### config.mk
export PLATFORM = asap7
export DESIGN_NAME = cx_sched
export DESIGN_NICKNAME = d
export VERILOG_FILES = /design/src/rtl/cx_sched.sv
export SDC_FILE = /design/constraint.sdc
export NUM_CORES = 1
export LEC_CHECK = 0
export BUFFER_PORTS_ARGS = -buffer_cell BUFx4_ASAP7_75t_R
export CAP_MARGIN = 40
export CELL_PAD_IN_SITES_DETAIL_PLACEMENT = 1
export CELL_PAD_IN_SITES_GLOBAL_PLACEMENT = 1
export CORE_UTILIZATION = 35
export CORNER = BC
export DETAILED_ROUTE_END_ITERATION = 7
export PLACE_DENSITY = 0.88
export SLEW_MARGIN = 20
export SYNTH_ARGS = -nofsm -noshare
export SYNTH_HDL_FRONTEND = slang
export SYNTH_SLANG_ARGS = --single-unit
### constraint.sdc
# times in ps, capacitances in fF
create_clock -name clk -period 290 [get_ports clk]
set_input_delay 0 -clock clk [delete_from_list [all_inputs] [get_ports clk]]
set_output_delay 0 -clock clk [all_outputs]
set_load 2 [all_outputs]
### src/rtl/cx_sched.sv
// cx_sched: round-robin arbiter that shares one cx custom-instruction unit
// among NREQ requesters. One request is in flight at a time: IDLE accepts,
// ISSUE drives the cx bus and waits for a result (bounded by TIMEOUT), and
// RESP holds a tagged response until the consumer takes it.
// Optional feature macro: CX_SCHED_STATS_EN adds the stat_ops / stat_errs
// counters.
module cx_sched #(
  parameter int NREQ    = 4,
  parameter int IDW     = 2,
  parameter int TIMEOUT = 15
) (
  input  logic                clk,
  input  logic                rst,
  input  logic [NREQ-1:0]     req_valid,
  output logic [NREQ-1:0]     req_ready,
  input  logic [NREQ*10-1:0]  req_opcode,
  input  logic [NREQ*32-1:0]  req_op_a,
  input  logic [NREQ*32-1:0]  req_op_b,
  output logic                resp_valid,
  input  logic                resp_ready,
  output logic [IDW-1:0]      resp_id,
  output logic [31:0]         resp_result,
  output logic                resp_invalid,
  output logic                resp_error,
  output logic                resp_timeout,
`ifdef CX_SCHED_STATS_EN
  output logic [31:0]         stat_ops,
  output logic [31:0]         stat_errs,
`endif
  output logic [9:0]          cx_opcode,
  output logic [31:0]         cx_op_a,
  output logic [31:0]         cx_op_b,
  input  logic                cx_invalid_opcode,
  input  logic [31:0]         cx_result,
  input  logic                cx_result_valid,
  input  logic                cx_result_error
);

  localparam int PW = (NREQ > 1) ? $clog2(NREQ) : 1;
  // Last ISSUE cycle index before the forced timeout response.
  localparam logic [7:0] TMO_LAST = 8'(TIMEOUT - 1);

  typedef enum logic [1:0] {
    ST_IDLE  = 2'd0,
    ST_ISSUE = 2'd1,
    ST_RESP  = 2'd2
  } state_t;

  state_t          state_r;
  logic [PW-1:0]   rr_ptr_r;
  logic [7:0]      tmo_cnt_r;
  logic [IDW-1:0]  id_r;

  logic            grant_found_s;
  logic [PW-1:0]   grant_idx_s;
  logic [PW-1:0]   scan_idx_s;
  logic [9:0]      sel_opcode_s;
  logic [31:0]     sel_op_a_s;
  logic [31:0]     sel_op_b_s;

  // Find the first valid requester starting at rr_ptr and wrapping around.
  always_comb begin
    grant_found_s = 1'b0;
    grant_idx_s   = '0;
    scan_idx_s    = '0;
    for (int k = 0; k < NREQ; k++) begin
      scan_idx_s = PW'((int'(rr_ptr_r) + k) % NREQ);
      if (!grant_found_s && req_valid[scan_idx_s]) begin
        grant_found_s = 1'b1;
        grant_idx_s   = scan_idx_s;
      end else begin
        grant_found_s = grant_found_s;
      end
    end
  end

  // Select the payload of the granted requester.
  always_comb begin
    sel_opcode_s = 10'd0;
    sel_op_a_s   = 32'd0;
    sel_op_b_s   = 32'd0;
    for (int i = 0; i < NREQ; i++) begin
      if (grant_idx_s == PW'(i)) begin
        sel_opcode_s = req_opcode[i*10 +: 10];
        sel_op_a_s   = req_op_a[i*32 +: 32];
        sel_op_b_s   = req_op_b[i*32 +: 32];
      end else begin
        sel_opcode_s = sel_opcode_s;
      end
    end
  end

  // Same-cycle accept for the granted requester; nothing is accepted in reset.
  always_comb begin
    req_ready = '0;
    if ((state_r == ST_IDLE) && !rst && grant_found_s) begin
      req_ready[grant_idx_s] = 1'b1;
    end else begin
      req_ready = '0;
    end
  end

  // Scheduler state machine with registered cx bus and response outputs.
  always_ff @(posedge clk) begin
    if (rst) begin
      state_r      <= ST_IDLE;
      rr_ptr_r     <= '0;
      tmo_cnt_r    <= 8'd0;
      id_r         <= '0;
      cx_opcode    <= 10'd0;
      cx_op_a      <= 32'd0;
      cx_op_b      <= 32'd0;
      resp_valid   <= 1'b0;
      resp_id      <= '0;
      resp_result  <= 32'd0;
      resp_invalid <= 1'b0;
      resp_error   <= 1'b0;
      resp_timeout <= 1'b0;
    end else begin
      case (state_r)
        ST_IDLE: begin
          // A found grant always handshakes: req_ready mirrors req_valid[g].
          if (grant_found_s) begin
            cx_opcode <= sel_opcode_s;
            cx_op_a   <= sel_op_a_s;
            cx_op_b   <= sel_op_b_s;
            id_r      <= IDW'(grant_idx_s);
            tmo_cnt_r <= 8'd0;
            state_r   <= ST_ISSUE;
          end else begin
            state_r <= ST_IDLE;
          end
        end
        ST_ISSUE: begin
          if (cx_result_valid) begin
            resp_result  <= cx_result;
            resp_invalid <= cx_invalid_opcode;
            resp_error   <= cx_result_error;
            resp_timeout <= 1'b0;
            resp_id      <= id_r;
            resp_valid   <= 1'b1;
            state_r      <= ST_RESP;
          end else begin
            tmo_cnt_r <= tmo_cnt_r + 8'd1;
            if (tmo_cnt_r == TMO_LAST) begin
              resp_result  <= 32'd0;
              resp_invalid <= 1'b0;
              resp_error   <= 1'b1;
              resp_timeout <= 1'b1;
              resp_id      <= id_r;
              resp_valid   <= 1'b1;
              state_r      <= ST_RESP;
            end else begin
              state_r <= ST_ISSUE;
            end
          end
        end
        ST_RESP: begin
          if (resp_ready) begin
            resp_valid <= 1'b0;
            // Last-served requester drops to lowest priority.
            rr_ptr_r   <= (id_r == IDW'(NREQ - 1)) ? '0 : PW'(id_r + IDW'(1));
            state_r    <= ST_IDLE;
          end else begin
            state_r <= ST_RESP;
          end
        end
        default: begin
          state_r    <= ST_IDLE;
          resp_valid <= 1'b0;
        end
      endcase
    end
  end

`ifdef CX_SCHED_STATS_EN
  // Count completed responses and the subset that reported a problem.
  always_ff @(posedge clk) begin
    if (rst) begin
      stat_ops  <= 32'd0;
      stat_errs <= 32'd0;
    end else if (resp_valid && resp_ready) begin
      stat_ops <= stat_ops + 32'd1;
      if (resp_error || resp_invalid) begin
        stat_errs <= stat_errs + 32'd1;
      end else begin
        stat_errs <= stat_errs;
      end
    end else begin
      stat_ops  <= stat_ops;
      stat_errs <= stat_errs;
    end
  end
`endif

endmodule

# ---- After elaboration in Yosys (flattened, before gate mapping)
# Index checks and enable logic that the tools add are counted.
dict set report word_totals {
  ff_bits 126
  latch_bits 0
  ramBits 0
  rom_bits 0
  output_inout_bits 116
  elab_cells 107
  memories 0
}
dict set report classes {
  addsub 5
  n_mul 0
  n_div 0
  n_lt_le_gt_ge 6
  eq_ne 11
  n_shift 0
  muxes 52
  bitwise_logic 1
  reduce_logical 19
}
# cell n
set ops {}
lappend ops {{$mux W32} 10}
lappend ops {{$mux W10} 4}
lappend ops {{$mux W2} 10}
lappend ops {{$mux W1} 17}
lappend ops {{$mux W8} 2}
lappend ops {{$pmux W8 S2} 1}
lappend ops {{$lt A2 B3 Y1 const B} 5}
lappend ops {{$add A8 B1 Y8 const B} 1}
lappend ops {{$bmux W1 S2} 4}
lappend ops {{$eq A2 B2 Y1 const B} 4}
lappend ops {{$eq A8 B4 Y1 const B} 1}
lappend ops {{$logic_and A1 B1 Y1} 6}
lappend ops {{$ne A2 B2 Y1 const B} 3}
lappend ops {{$pmux W2 S3} 1}
lappend ops {{$reduce_and A2 Y1} 3}
lappend ops {{$reduce_and A3 Y1} 2}
lappend ops {{$add A2 B1 Y2 const B} 2}
lappend ops {{$add A2 B2 Y2 const B} 2}
lappend ops {{$eq A2 B1 Y1 const B} 2}
lappend ops {{$logic_not A1 Y1} 4}
lappend ops {{$logic_not A2 Y1} 2}
lappend ops {{$mux W4} 1}
lappend ops {{$reduce_bool A2 Y1} 2}
lappend ops {{$ne A3 B3 Y1 const B} 1}
lappend ops {{4 further kinds} 4}

# ---- Longest topological paths before layout
# Gate-level depths: netlist (run 1).
dict set report logic_depth {
  word_depth 17
  mapped_depth 7
  depth_no_buf 5
}

# ---- Worst setup path before layout (run 1)
# No wires, ideal clock.
dict set report synth_timing {
  kind {register to register}
  start {register rr_ptr_r[1]}
  end {register cx_opcode[8]}
  t_arrival_ps 200.2
  required_time_ps 280.0
  setup_slack_ps 79.8
  stages_incl_launch_ff 8
  path_cell_list {DFFHQNx1 AND2x4 AO21x1 AO221x2 BUFx12f BUFx6f AO22x1 AO222x2}
}
dict set report synth_between {
  elab_chain_cells 17
}
# element line_no
set synth_lines {}
lappend synth_lines {{start: declaration} 50} ;# logic [PW-1:0] rr_ptr_r;
lappend synth_lines {{start signal: assignment} 162} ;# rr_ptr_r <= (id_r == IDW'(NREQ - 1)) ? '0 : PW'(id_r + IDW'(1));
lappend synth_lines {{parallel branches: the longest is 17 deep, another holds $add A2 B1 Y2} n/a}
lappend synth_lines {{end signal: assignment} 124} ;# cx_opcode <= sel_opcode_s;
lappend synth_lines {{end: declaration} 30} ;# output logic [9:0] cx_opcode,
# Parallel ways; which one is timed is not known. The select of a mux whose other input is x is not followed.
# A chain may end at the register's enable or synchronous reset.

# ---- Final worst setup path (run 1)
dict set report layout_timing {
  start {register rr_ptr_r[1]}
  end {register cx_op_b[5]}
}
dict set report layout_between {
  elab_chain_cells 17
}
# element line_no
set layout_lines {}
lappend layout_lines {{parallel branches: the longest is 17 deep, another holds $add A2 B1 Y2} n/a}
lappend layout_lines {{end signal: assignment} 126} ;# cx_op_b <= sel_op_b_s;
lappend layout_lines {{end: declaration} 32} ;# output logic [31:0] cx_op_b,
# Parallel ways; which one is timed is not known. The select of a mux whose other input is x is not followed.

==> results.ini, run 1 <==
[run_status]
status = finished, violations left
failed_checks = negative hold slack

[synth]
synth_nets = 1193
seq_area_frac_synth_pct = 33.4
synth_seq_cells = 126
synth_simple_gate_area_share_pct = 18.9
synth_xor_area_share_pct = 0.292
synth_cell_type_count = 31
yosys.area_share.adder_pct = 0
synth_compound_area_share_pct = 35.7
syn_inst = 855
synth_comb_area_leader = compound AO/OA/AOI/OAI gates
netlist_area_um2 = 110
yosysWarnings = 1
synth_area_per_cell_um2 = 0.129

[clock_tree]
cts_buffers = 17
cts_root_buf = BUFx4
clkSinkCount = 126
htree_levels = 4
clk_pin_slew_ps = 13
insertion_delay_ps = 63
clk_path_buf_depth = 2
cts_tree = done

[global_route]
grt.overflow.total = 0
grt_max_degree = 85
first_global_vias = 12400
grt_pass1_wl_mm = 7.17
grt_use_total_pct = 15.0

[worst_setup_path]
critPathCaptureType = flop
worstSetupPathType = flop to flop
worstPathRequired_ps = 346
reg2reg_setup_slack_ps = 7
r2r_end = cx_op_b[5]
crit_path_start_kind = flop
r2r_cells = 8
critPathLaunch = rr_ptr_r[1]
reg2reg_from = rr_ptr_r[1]
critPathArrivalTime_ps = 340
worstPathMaxFanout = 35

[layout]
syn2layout_area_growth_pct = 89.2
fin_cells = 2032
final_cell_mix = BUFx2, BUFx4, AND2x2
layout.nets = 2227
final_common_cell = BUFx2
stdcell_area_um2 = 208
antenna_cells = 0
layout-drive-gt1-share_pct = 74.5

[timing]
setup_viol = 0
fin_hold_ws_ps = -10.7
worst_slew_pin_slew_ps = 166
period_share_pct = 97.7
fin_ws_ps = 6.69
period_needed_ps = 283
hold_viol_final = 4
fmax_ghz = 3.53
max-slew-margin-rel_pct = 48.3
clock_skew_ps = 4.69
setup_tns_ps = 0
rsz0062_at_grt = no
slew_violations = 0

[worst_hold_path]
hp-start = req_opcode[7]
hp-class = input pin to flop
min_to = cx_opcode[7]
holdPathStages = 4

[detailed_routing]
wl_mm = 6.50
wl_per_cell_um = 3.20
post_drt_via_cell_ratio = 7.24
drc = 0
ant_nets = 0
drt_pre_antenna_iters = 6
vias = 14700
drt_iter0_drc = 340

[floorplan]
io_pins = 454
core_area_um2 = 310
fp-row-count = 65
die_h_um = 19.7
dieArea_um2 = 389
dieWidth_um = 19.7
start_util_pct = 35.5

[pwr]
peakVddDrop_mv = 5.25
power.density_nw_per_um2 = 13100
cellLeakagePower_uw = 0.135

[placement]
dpl.hpwl_mm = 2.96
placed_cell_area_um2 = 155
io_buffers = 453
post-place-ws_ps = 45.1
gp_routability_congestion = 0.596
dp.cells = 1372

[job]
maxCapViolations = 0

==> synthesized netlist by cell type <==
cell type  number  share of area (%)
AND2x2        189                 15
AND2x4          2               0.27
AND3x1         13                1.0
AND4x1          2               0.19
AO21x1          5               0.40
AO221x1         1               0.13
AO221x2         1               0.15
AO222x2        74                 12
AO22x1        148                 18
AO32x1         33                3.5
AOI211x1        1               0.16
AOI21x1         1               0.11
AOI22x1         2               0.27
BUFx12f         1               0.24
BUFx2          73                4.8
BUFx3           6               0.48
BUFx6f          9                1.2
DFFHQNx1      126                 33
INVx1         124                4.9
INVx2           1              0.053
NAND2x1        13                1.0
NOR2x1          2               0.16
NOR3x1          2               0.29
OA211x2         7               0.74
OA21x2          2               0.19
OAI21x1         4               0.42
OAI22x1         1               0.13
OR3x1           6               0.48
OR4x1           3               0.28
OR5x1           1               0.11
XOR2x2          2               0.29
==> repair_timing <==
item | CTS | global route
hold endpoints to repair | 115 | 77
resized for setup | 0 | 2
setup endpoints to repair | 0 | 4
setup buffers | 0 | 4
hold buffers | 283 | 340
==> registers in the layout (all words and copies together), names as in the netlist, 2 cells and up <==
signal and flops:
resp_result 32, cx_op_a 32, cx_opcode 10, resp_id 2, id_r 2, cx_op_b 32, state_r 2, rr_ptr_r 2
tmo_cnt_r 8
==> per-stage QoR <==
| step | total power (uW) | util (%) |
|---|---|---|
| 6_report | 2720 | 67.1 |
| 5_1_grt | 2760 | 67.1 |
| 3_3_place_gp | 1530 | 50.1 |
| 3_5_place_dp | 1530 | 50.1 |
| 4_1_cts | 2490 | 58.9 |
| 2_1_floorplan | 1230 | - |
==> power breakdown <==
part | total [uW] | switching (uW) | leakage (uW) | internal [uW]
clock network | 865 | 348 | 0.00565 | 517
registers | 794 | 31.3 | 0.0206 | 763
logic | 1060 | 411 | 0.108 | 651
total | 2720 | 790 | 0.135 | 1930
==> cell type report <==
cell class | instances | area (um^2)
clock buffers | 22 | 4.99
clock inverters | 10 | 1.63
fillers | 2596 | 102
inverters | 125 | 5.48
multi-input cells | 516 | 60.7
flip-flops and latches | 126 | 36.8
well taps | 130 | 3.79
repair buffers | 1103 | 94.7
==> per-layer routing <==
| metal | GRT usage [%] | vias to the layer above | wire length (um) |
|---|---|---|---|
| M1 | - | 5199 | - |
| M2 | 27.1 | 7752 | 1840 |
| M3 | 30.9 | 1383 | 3320 |
| M4 | 8.27 | 366 | 826 |
| M5 | 7.52 | 10 | 498 |
| M6 | 0 | 8 | 1 |
| M7 | 0 | - | 10 |
==> worst max-delay path, stage by stage, from the launching register on <==
cell and delay, ps:
DFFHQNx2 53, AND2x4 20, AO21x1 23, AO221x2 42, BUFx3 31, AO22x1 31, BUFx2 15, AO222x2 28
BUFx2 14
==> how the worst max path moves through the flow <==
stage              endpoint
2_1_floorplan  cx_opcode[8]
3_3_place_gp    cx_op_a[15]
3_5_place_dp    cx_op_a[15]
4_1_cts        req_ready[1]
5_1_grt        req_ready[1]
6_report         cx_op_b[5]
==> kinds of logic (layout without fill, tap and decap cells) <==
group | count (synthesis) | count (layout)
buffers and inverters | 214 | 1260
xor gates and xnor gates | 2 | 2
AOI/OAI and AO/OA | 280 | 281
and+or+nand+nor | 233 | 233
DFF | 126 | 126
Power figures use the tool's default switching activity.
==> inputs of run 2 (changes only) <==
Settings changed: ABC_AREA set to 1, CORE_UTILIZATION 35 to 38, PLACE_DENSITY 0.88 to 0.86.
==> results.ini, run 2 <==
[run_status]
status = finished, violations left
failed_checks = negative setup slack

[timing]
period_share_pct = 108
max-slew-margin-rel_pct = 74.2
setup_viol = 78
slew_violations = 0
fin_ws_ps = -23.8
period_needed_ps = 314
clock_skew_ps = 4.68
worst_slew_pin_slew_ps = 82.6
rsz0062_at_grt = yes
fmax_ghz = 3.19
hold_viol_final = 0

[job]
maxCapViolations = 0

[synth]
netlist_area_um2 = 156
synth_seq_cells = 126
synthDominantCellAreaShare_pct = 30.0
yosysWarnings = 1
yosys-top-cells-area = NAND3x1, DFFHQNx1, NAND2x1
synth.most_common_cell = NAND2x1
synth_cell_type_count = 31
synth_top_area_cell = NAND3x1
synth_area_per_cell_um2 = 0.124
synth_nets = 1601
synthFlopType = DFFHQNx1
syn_inst = 1263
async_reset_ff_share_pct = 0
seq_area_frac_synth_pct = 23.5
synth_top_cells_by_count = NAND2x1, NAND3x1, INVx1

[pwr]
cellLeakagePower_uw = 0.211
comb_power_share_pct = 55.2
p_clk_share_pct = 23.5
swShare_pct = 38.8
power.density_nw_per_um2 = 13200
peakVddDrop_mv = 5.94
internal_power_uw = 2400
fin_total_pwr_uw = 3920
switchingPower_uw = 1520
seqPwrFrac_pct = 21.3

[worst_setup_path]
r2r_end = cx_op_a[2]
worstPathMaxFanout = 8
crit_slowest_cell = DFFHQNx1
r2r_cells = 18
reg2reg_from = rr_ptr_r[0]
critPathArrivalTime_ps = 367
reg2reg_setup_slack_ps = -24
critPathMaxStageDelay_ps = 43
worstPathRequired_ps = 343
critPathCaptureType = flop
crit_path_start_kind = flop
worstSetupPathType = flop to flop
worstPathCellList = BUFx6f > INVx6 > NOR2x2 > NOR2x1 > NOR2x1 > NAND2x1 > BUFx3 > NOR3x2 > NOR2x2 > BUFx3 > BUFx6f > BUFx12f > BUFx6f > BUFx12f > NAND3x1 > NAND2x1 > OAI21x1 > NAND2x1

[detailed_routing]
ant_nets = 0
wl_mm = 10.4
drc = 0
drt_pre_antenna_iters = 6
drt_iter0_drc = 288
post_drt_via_cell_ratio = 7.25
vias = 20200
wl_per_cell_um = 3.73

[layout]
layout.nets = 2968
n_fill_cell = 3434
final_cell_mix = BUFx2, BUFx4, NAND2x1
multiInputGateArea_um2 = 109
reg.largest.list = cx_op_a (32), cx_op_b (32), resp_result (32)
regArea_um2 = 36.7
final_common_cell = BUFx2
layout-drive-gt1-share_pct = 60.1
stdcell_area_um2 = 297
syn2layout_area_growth_pct = 90.4
antenna_cells = 0

[global_route]
grt_max_degree = 39
grt_use_m4_pct = 6.07
use_m3_pct = 35.6
top_usage_layer = M3
grt.overflow.total = 0
grt_pass1_wl_mm = 9.63
m2_usage_pct = 28.2
grt_use_total_pct = 15.7
first_global_vias = 15900

[clock_tree]
cts_buffers = 17
htree_levels = 4
insertion_delay_ps = 66
clk_pin_slew_ps = 14
clkSinkCount = 126
cts_tree = done
cts_root_buf = BUFx4
clk_path_buf_depth = 2

[placement]
placed_cell_area_um2 = 207
dpl.hpwl_mm = 3.84
post-place-ws_ps = 3.39
gp_routability_congestion = 0.567
io_buffers = 453

[floorplan]
die_h_um = 22.3
io_pins = 454
dieArea_um2 = 496
fp-row-count = 74
start_util_pct = 38.7
dieWidth_um = 22.3
core_area_um2 = 404

[worst_hold_path]
hp-class = input pin to flop
min_to = cx_op_b[31]
hp-start = req_op_b[63]
holdPathStages = 7

## run 2: cell types whose count changed in the layout (fill, tap and decap cells not counted), sizes merged, moves of 34 or more
cell and change:
AO22 -146, AO222 -74, OAI21 +79, NAND2 +320
AO21 +34, NAND3 +292, BUF +346, AND2 -152
## run 2: worst max path at each step
stage | depth (start not counted) | endpoint | from | slack [ps]
final | 18 | cx_op_a[2] | rr_ptr_r[0] | -24
after global routing | 18 | cx_op_a[8] | rr_ptr_r[0] | -30
after CTS | 11 | req_ready[1] | rr_ptr_r[0] | -7
after detailed placement | 14 | cx_op_b[3] | rr_ptr_r[0] | 3
after global placement | 14 | cx_op_b[24] | rr_ptr_r[0] | 11
after floorplan | 14 | cx_op_b[10] | rr_ptr_r[0] | 33
## run 2: kinds of logic after synthesis
kind of cell              count (synthesis)  share of synthesized area [%]
AOI/OAI and AO/OA                       146                           10.3
and+or+nand+nor                         744                           55.6
xor gates and xnor gates                  7                          0.719
buffers and inverters                   240                           9.94
DFF                                     126                           23.5
## run 2: per-stage QoR
stage / utilization, % / TNS, ps / hold slack (ps) / std cells
global placement: 51.2 / 0 / 20.9 / 1828
global route: 73.7 / -1435 / -2.51 / 2790
CTS: 60.7 / -26.8 / -29.9 / 2266
detailed placement: 51.2 / 0 / 21.6 / 1828
finish: 73.7 / -1058 / 0.619 / 2790
floorplan: - / 0 / 6.54 / 1263
## run 2: worst max-delay path: cells and delay by family, from the launching register on
family,cells,cell delay (ps)
flops,1,43
compound gates,1,9
buf+inv,8,118
simple gates,9,113
## run 2: final cells by class
type | count | area share [%]
clock buffers | 24 | 1.90
clock inverters | 7 | 0.225
inverters | 141 | 2.11
multi-input cells | 897 | 36.6
flip-flops and latches | 126 | 12.4
well taps | 148 | 1.45
repair buffers | 1447 | 45.3
## run 2: timing repair
| item | 4_1_cts | 5_1_grt |
|---|---|---|
| gates cloned | 1 | 21 |
| setup buffers | 27 | 46 |
| resized for setup | 45 | 179 |
| hold buffers | 380 | 466 |
| pin swaps | 24 | 110 |
| endpoints found under the setup margin | 4 | 78 |
| endpoints found under the hold margin | 121 | 74 |
## run 2: power by group through the flow
stage	logic, uW	registers (uW)	clock network [uW]
5_1_grt	2190	834	936
2_1_floorplan	934	834	0
3_5_place_dp	1390	839	0
4_1_cts	1570	819	904
6_report	2160	833	922
3_3_place_gp	1380	838	0
## run 2: per-layer routing
layer / routed length [um] / part of all wire (%)
M2: 2700 / 26
M3: 5650 / 54
M4: 952 / 9.2
M5: 1040 / 10
M6: 11 / 0.11
M7: 35 / 0.34
==> inputs of run 3 (changes only) <==
Settings changed: SETUP_SLACK_MARGIN set to 40.0.
==> results.ini, run 3 (synthesized netlist as in run 2, its figures left out) <==
[timing]
slew_violations = 0
max-slew-margin-rel_pct = 72.4
rsz0062_at_grt = yes
period_share_pct = 111
fmax_ghz = 3.12
setup_tns_ps = -1347
hold_viol_final = 3
period_needed_ps = 321
fin_ws_ps = -30.7
worst_slew_pin_slew_ps = 88.5
setup_viol = 79
clock_skew_ps = 4.95
fin_hold_ws_ps = -1.82

[floorplan]
io_pins = 454
start_util_pct = 38.7
core_area_um2 = 404
fp-row-count = 74
dieArea_um2 = 496
dieWidth_um = 22.3
die_h_um = 22.3

[worst_setup_path]
crit_path_start_kind = flop
critPathArrivalTime_ps = 385
worstPathRequired_ps = 354
critPathCaptureType = flop
worstPathMaxFanout = 13
cpLargestDelayFamily = buffers and inverters
crit_slowest_cell = DFFHQNx1
worstPathCellList = BUFx6f > BUFx6f > NAND2x2 > OAI21x1 > BUFx3 > NAND2x1 > NAND2x1 > OAI21x1 > OAI21x1 > BUFx6f > BUFx12f > BUFx4f > NAND3x1 > NAND2x1 > OAI21x1 > NAND2x1
worstSetupPathType = flop to flop
crit_buf_inv = 6
critPathMaxStageDelay_ps = 47

[detailed_routing]
wl_per_cell_um = 3.84
ant_nets = 0
vias = 20600
post_drt_via_cell_ratio = 7.38
drc = 0
m4_length_mm = 1.08
wl_m3_mm = 5.76
wl_m2_mm = 2.67
drt_iter0_drc = 358
wl_mm = 10.7
drt_pre_antenna_iters = 6

[pwr]
cellLeakagePower_uw = 0.217
power.density_nw_per_um2 = 12900
peakVddDrop_mv = 5.11

[layout]
n_fill_cell = 3400
stdcell_area_um2 = 304
layout.nets = 2969
antenna_cells = 0
final_cell_mix = BUFx2, BUFx4, NAND2x1
layout-drive-gt1-share_pct = 61.6
syn2layout_area_growth_pct = 94.7
final_common_cell = BUFx2
fin_cells = 2792
reg.largest.list = cx_op_a (32), cx_op_b (32), resp_result (32)
utilization_pct = 75.4

[global_route]
top_usage_layer = M3
grt_use_total_pct = 17.4
grt_use_m4_pct = 5.81
grt_pass1_wl_mm = 10.5
grt.overflow.total = 0
first_global_vias = 16600
m2_usage_pct = 31.4
grt_max_degree = 39
use_m3_pct = 39.1

[clock_tree]
clk_pin_slew_ps = 15
clkSinkCount = 126
cts_root_buf = BUFx4
clk_path_buf_depth = 2
cts_tree = done
insertion_delay_ps = 66
cts_buffers = 17
htree_levels = 4

[placement]
placed_cell_area_um2 = 207
post-place-ws_ps = 11.8
io_buffers = 453
gp_routability_congestion = 0.571
dpl.hpwl_mm = 3.74
dp.cells = 1837

[job]
maxCapViolations = 0

[worst_hold_path]
hp-class = input pin to flop

[run_status]
status = finished, violations left
failed_checks = negative hold slack, negative setup slack

## run 3: cell types whose count changed in the layout (fill, tap and decap cells not counted), sizes merged
cell / change
BUF: +2
## run 3: power by group
group | switching (uW) | leakage, uW | internal, uW
logic | 1190 | 0.191 | 1080
clock network | 343 | 0.00488 | 466
registers | 43.4 | 0.0205 | 790
## run 3: area by class of cell
type                            instances  area [um^2]  area share (%)
Clock buffer                           25         4.77            1.57
Inverter                              141         6.27            2.06
Sequential cell                       126         36.7            12.1
Clock inverter                          7        0.569           0.187
Timing Repair Buffer                 1448          137            45.1
Multi-Input combinational cell        897          114            37.5
Tap cell                              148         4.32            1.42
## run 3: path summary, 6_finish.rpt
check                             startpoint      endpoint  cells after the start  slack [ps]
worst max-delay path             rr_ptr_r[0]   cx_op_b[17]                     16         -31
worst min-delay path            req_op_b[26]   cx_op_b[26]                      7          -2
worst max register to register   rr_ptr_r[0]   cx_op_b[17]                     16         -31
worst min register to register  tmo_cnt_r[3]  tmo_cnt_r[3]                      1          45
## run 3: worst min-delay path: cells and delay by family
family / cells / cell delay (ps)
buf+inv: 3 / 41
simple gates: 3 / 25
compound gates: 1 / 9
## run 3: timing repair
item / CTS / global route
hold buffers: 391 / 427
setup buffers: 49 / 21
gates cloned: 29 / 6
gates resized for setup: 196 / 103
hold endpoints to repair: 119 / 74
pin swaps: 79 / 100
endpoints found under the setup margin: 81 / 92
## run 3: per-stage QoR
stage / total power (uW) / hold WS (ps)
after floorplan: 1830 / 6.54
after global placement: 2210 / 21.1
after detailed placement: 2220 / 21.8
after CTS: 3410 / -30.3
after global routing: 3950 / -1.81
final: 3920 / -1.82
## run 3: per-layer routing
layer / share of wire [%] / vias to the layer above
M5: 11 / 9
M6: 0.056 / 4
M2: 25 / 11100
M7: 0.13 / -
M3: 54 / 2065
M4: 10 / 678
M1: - / 6738
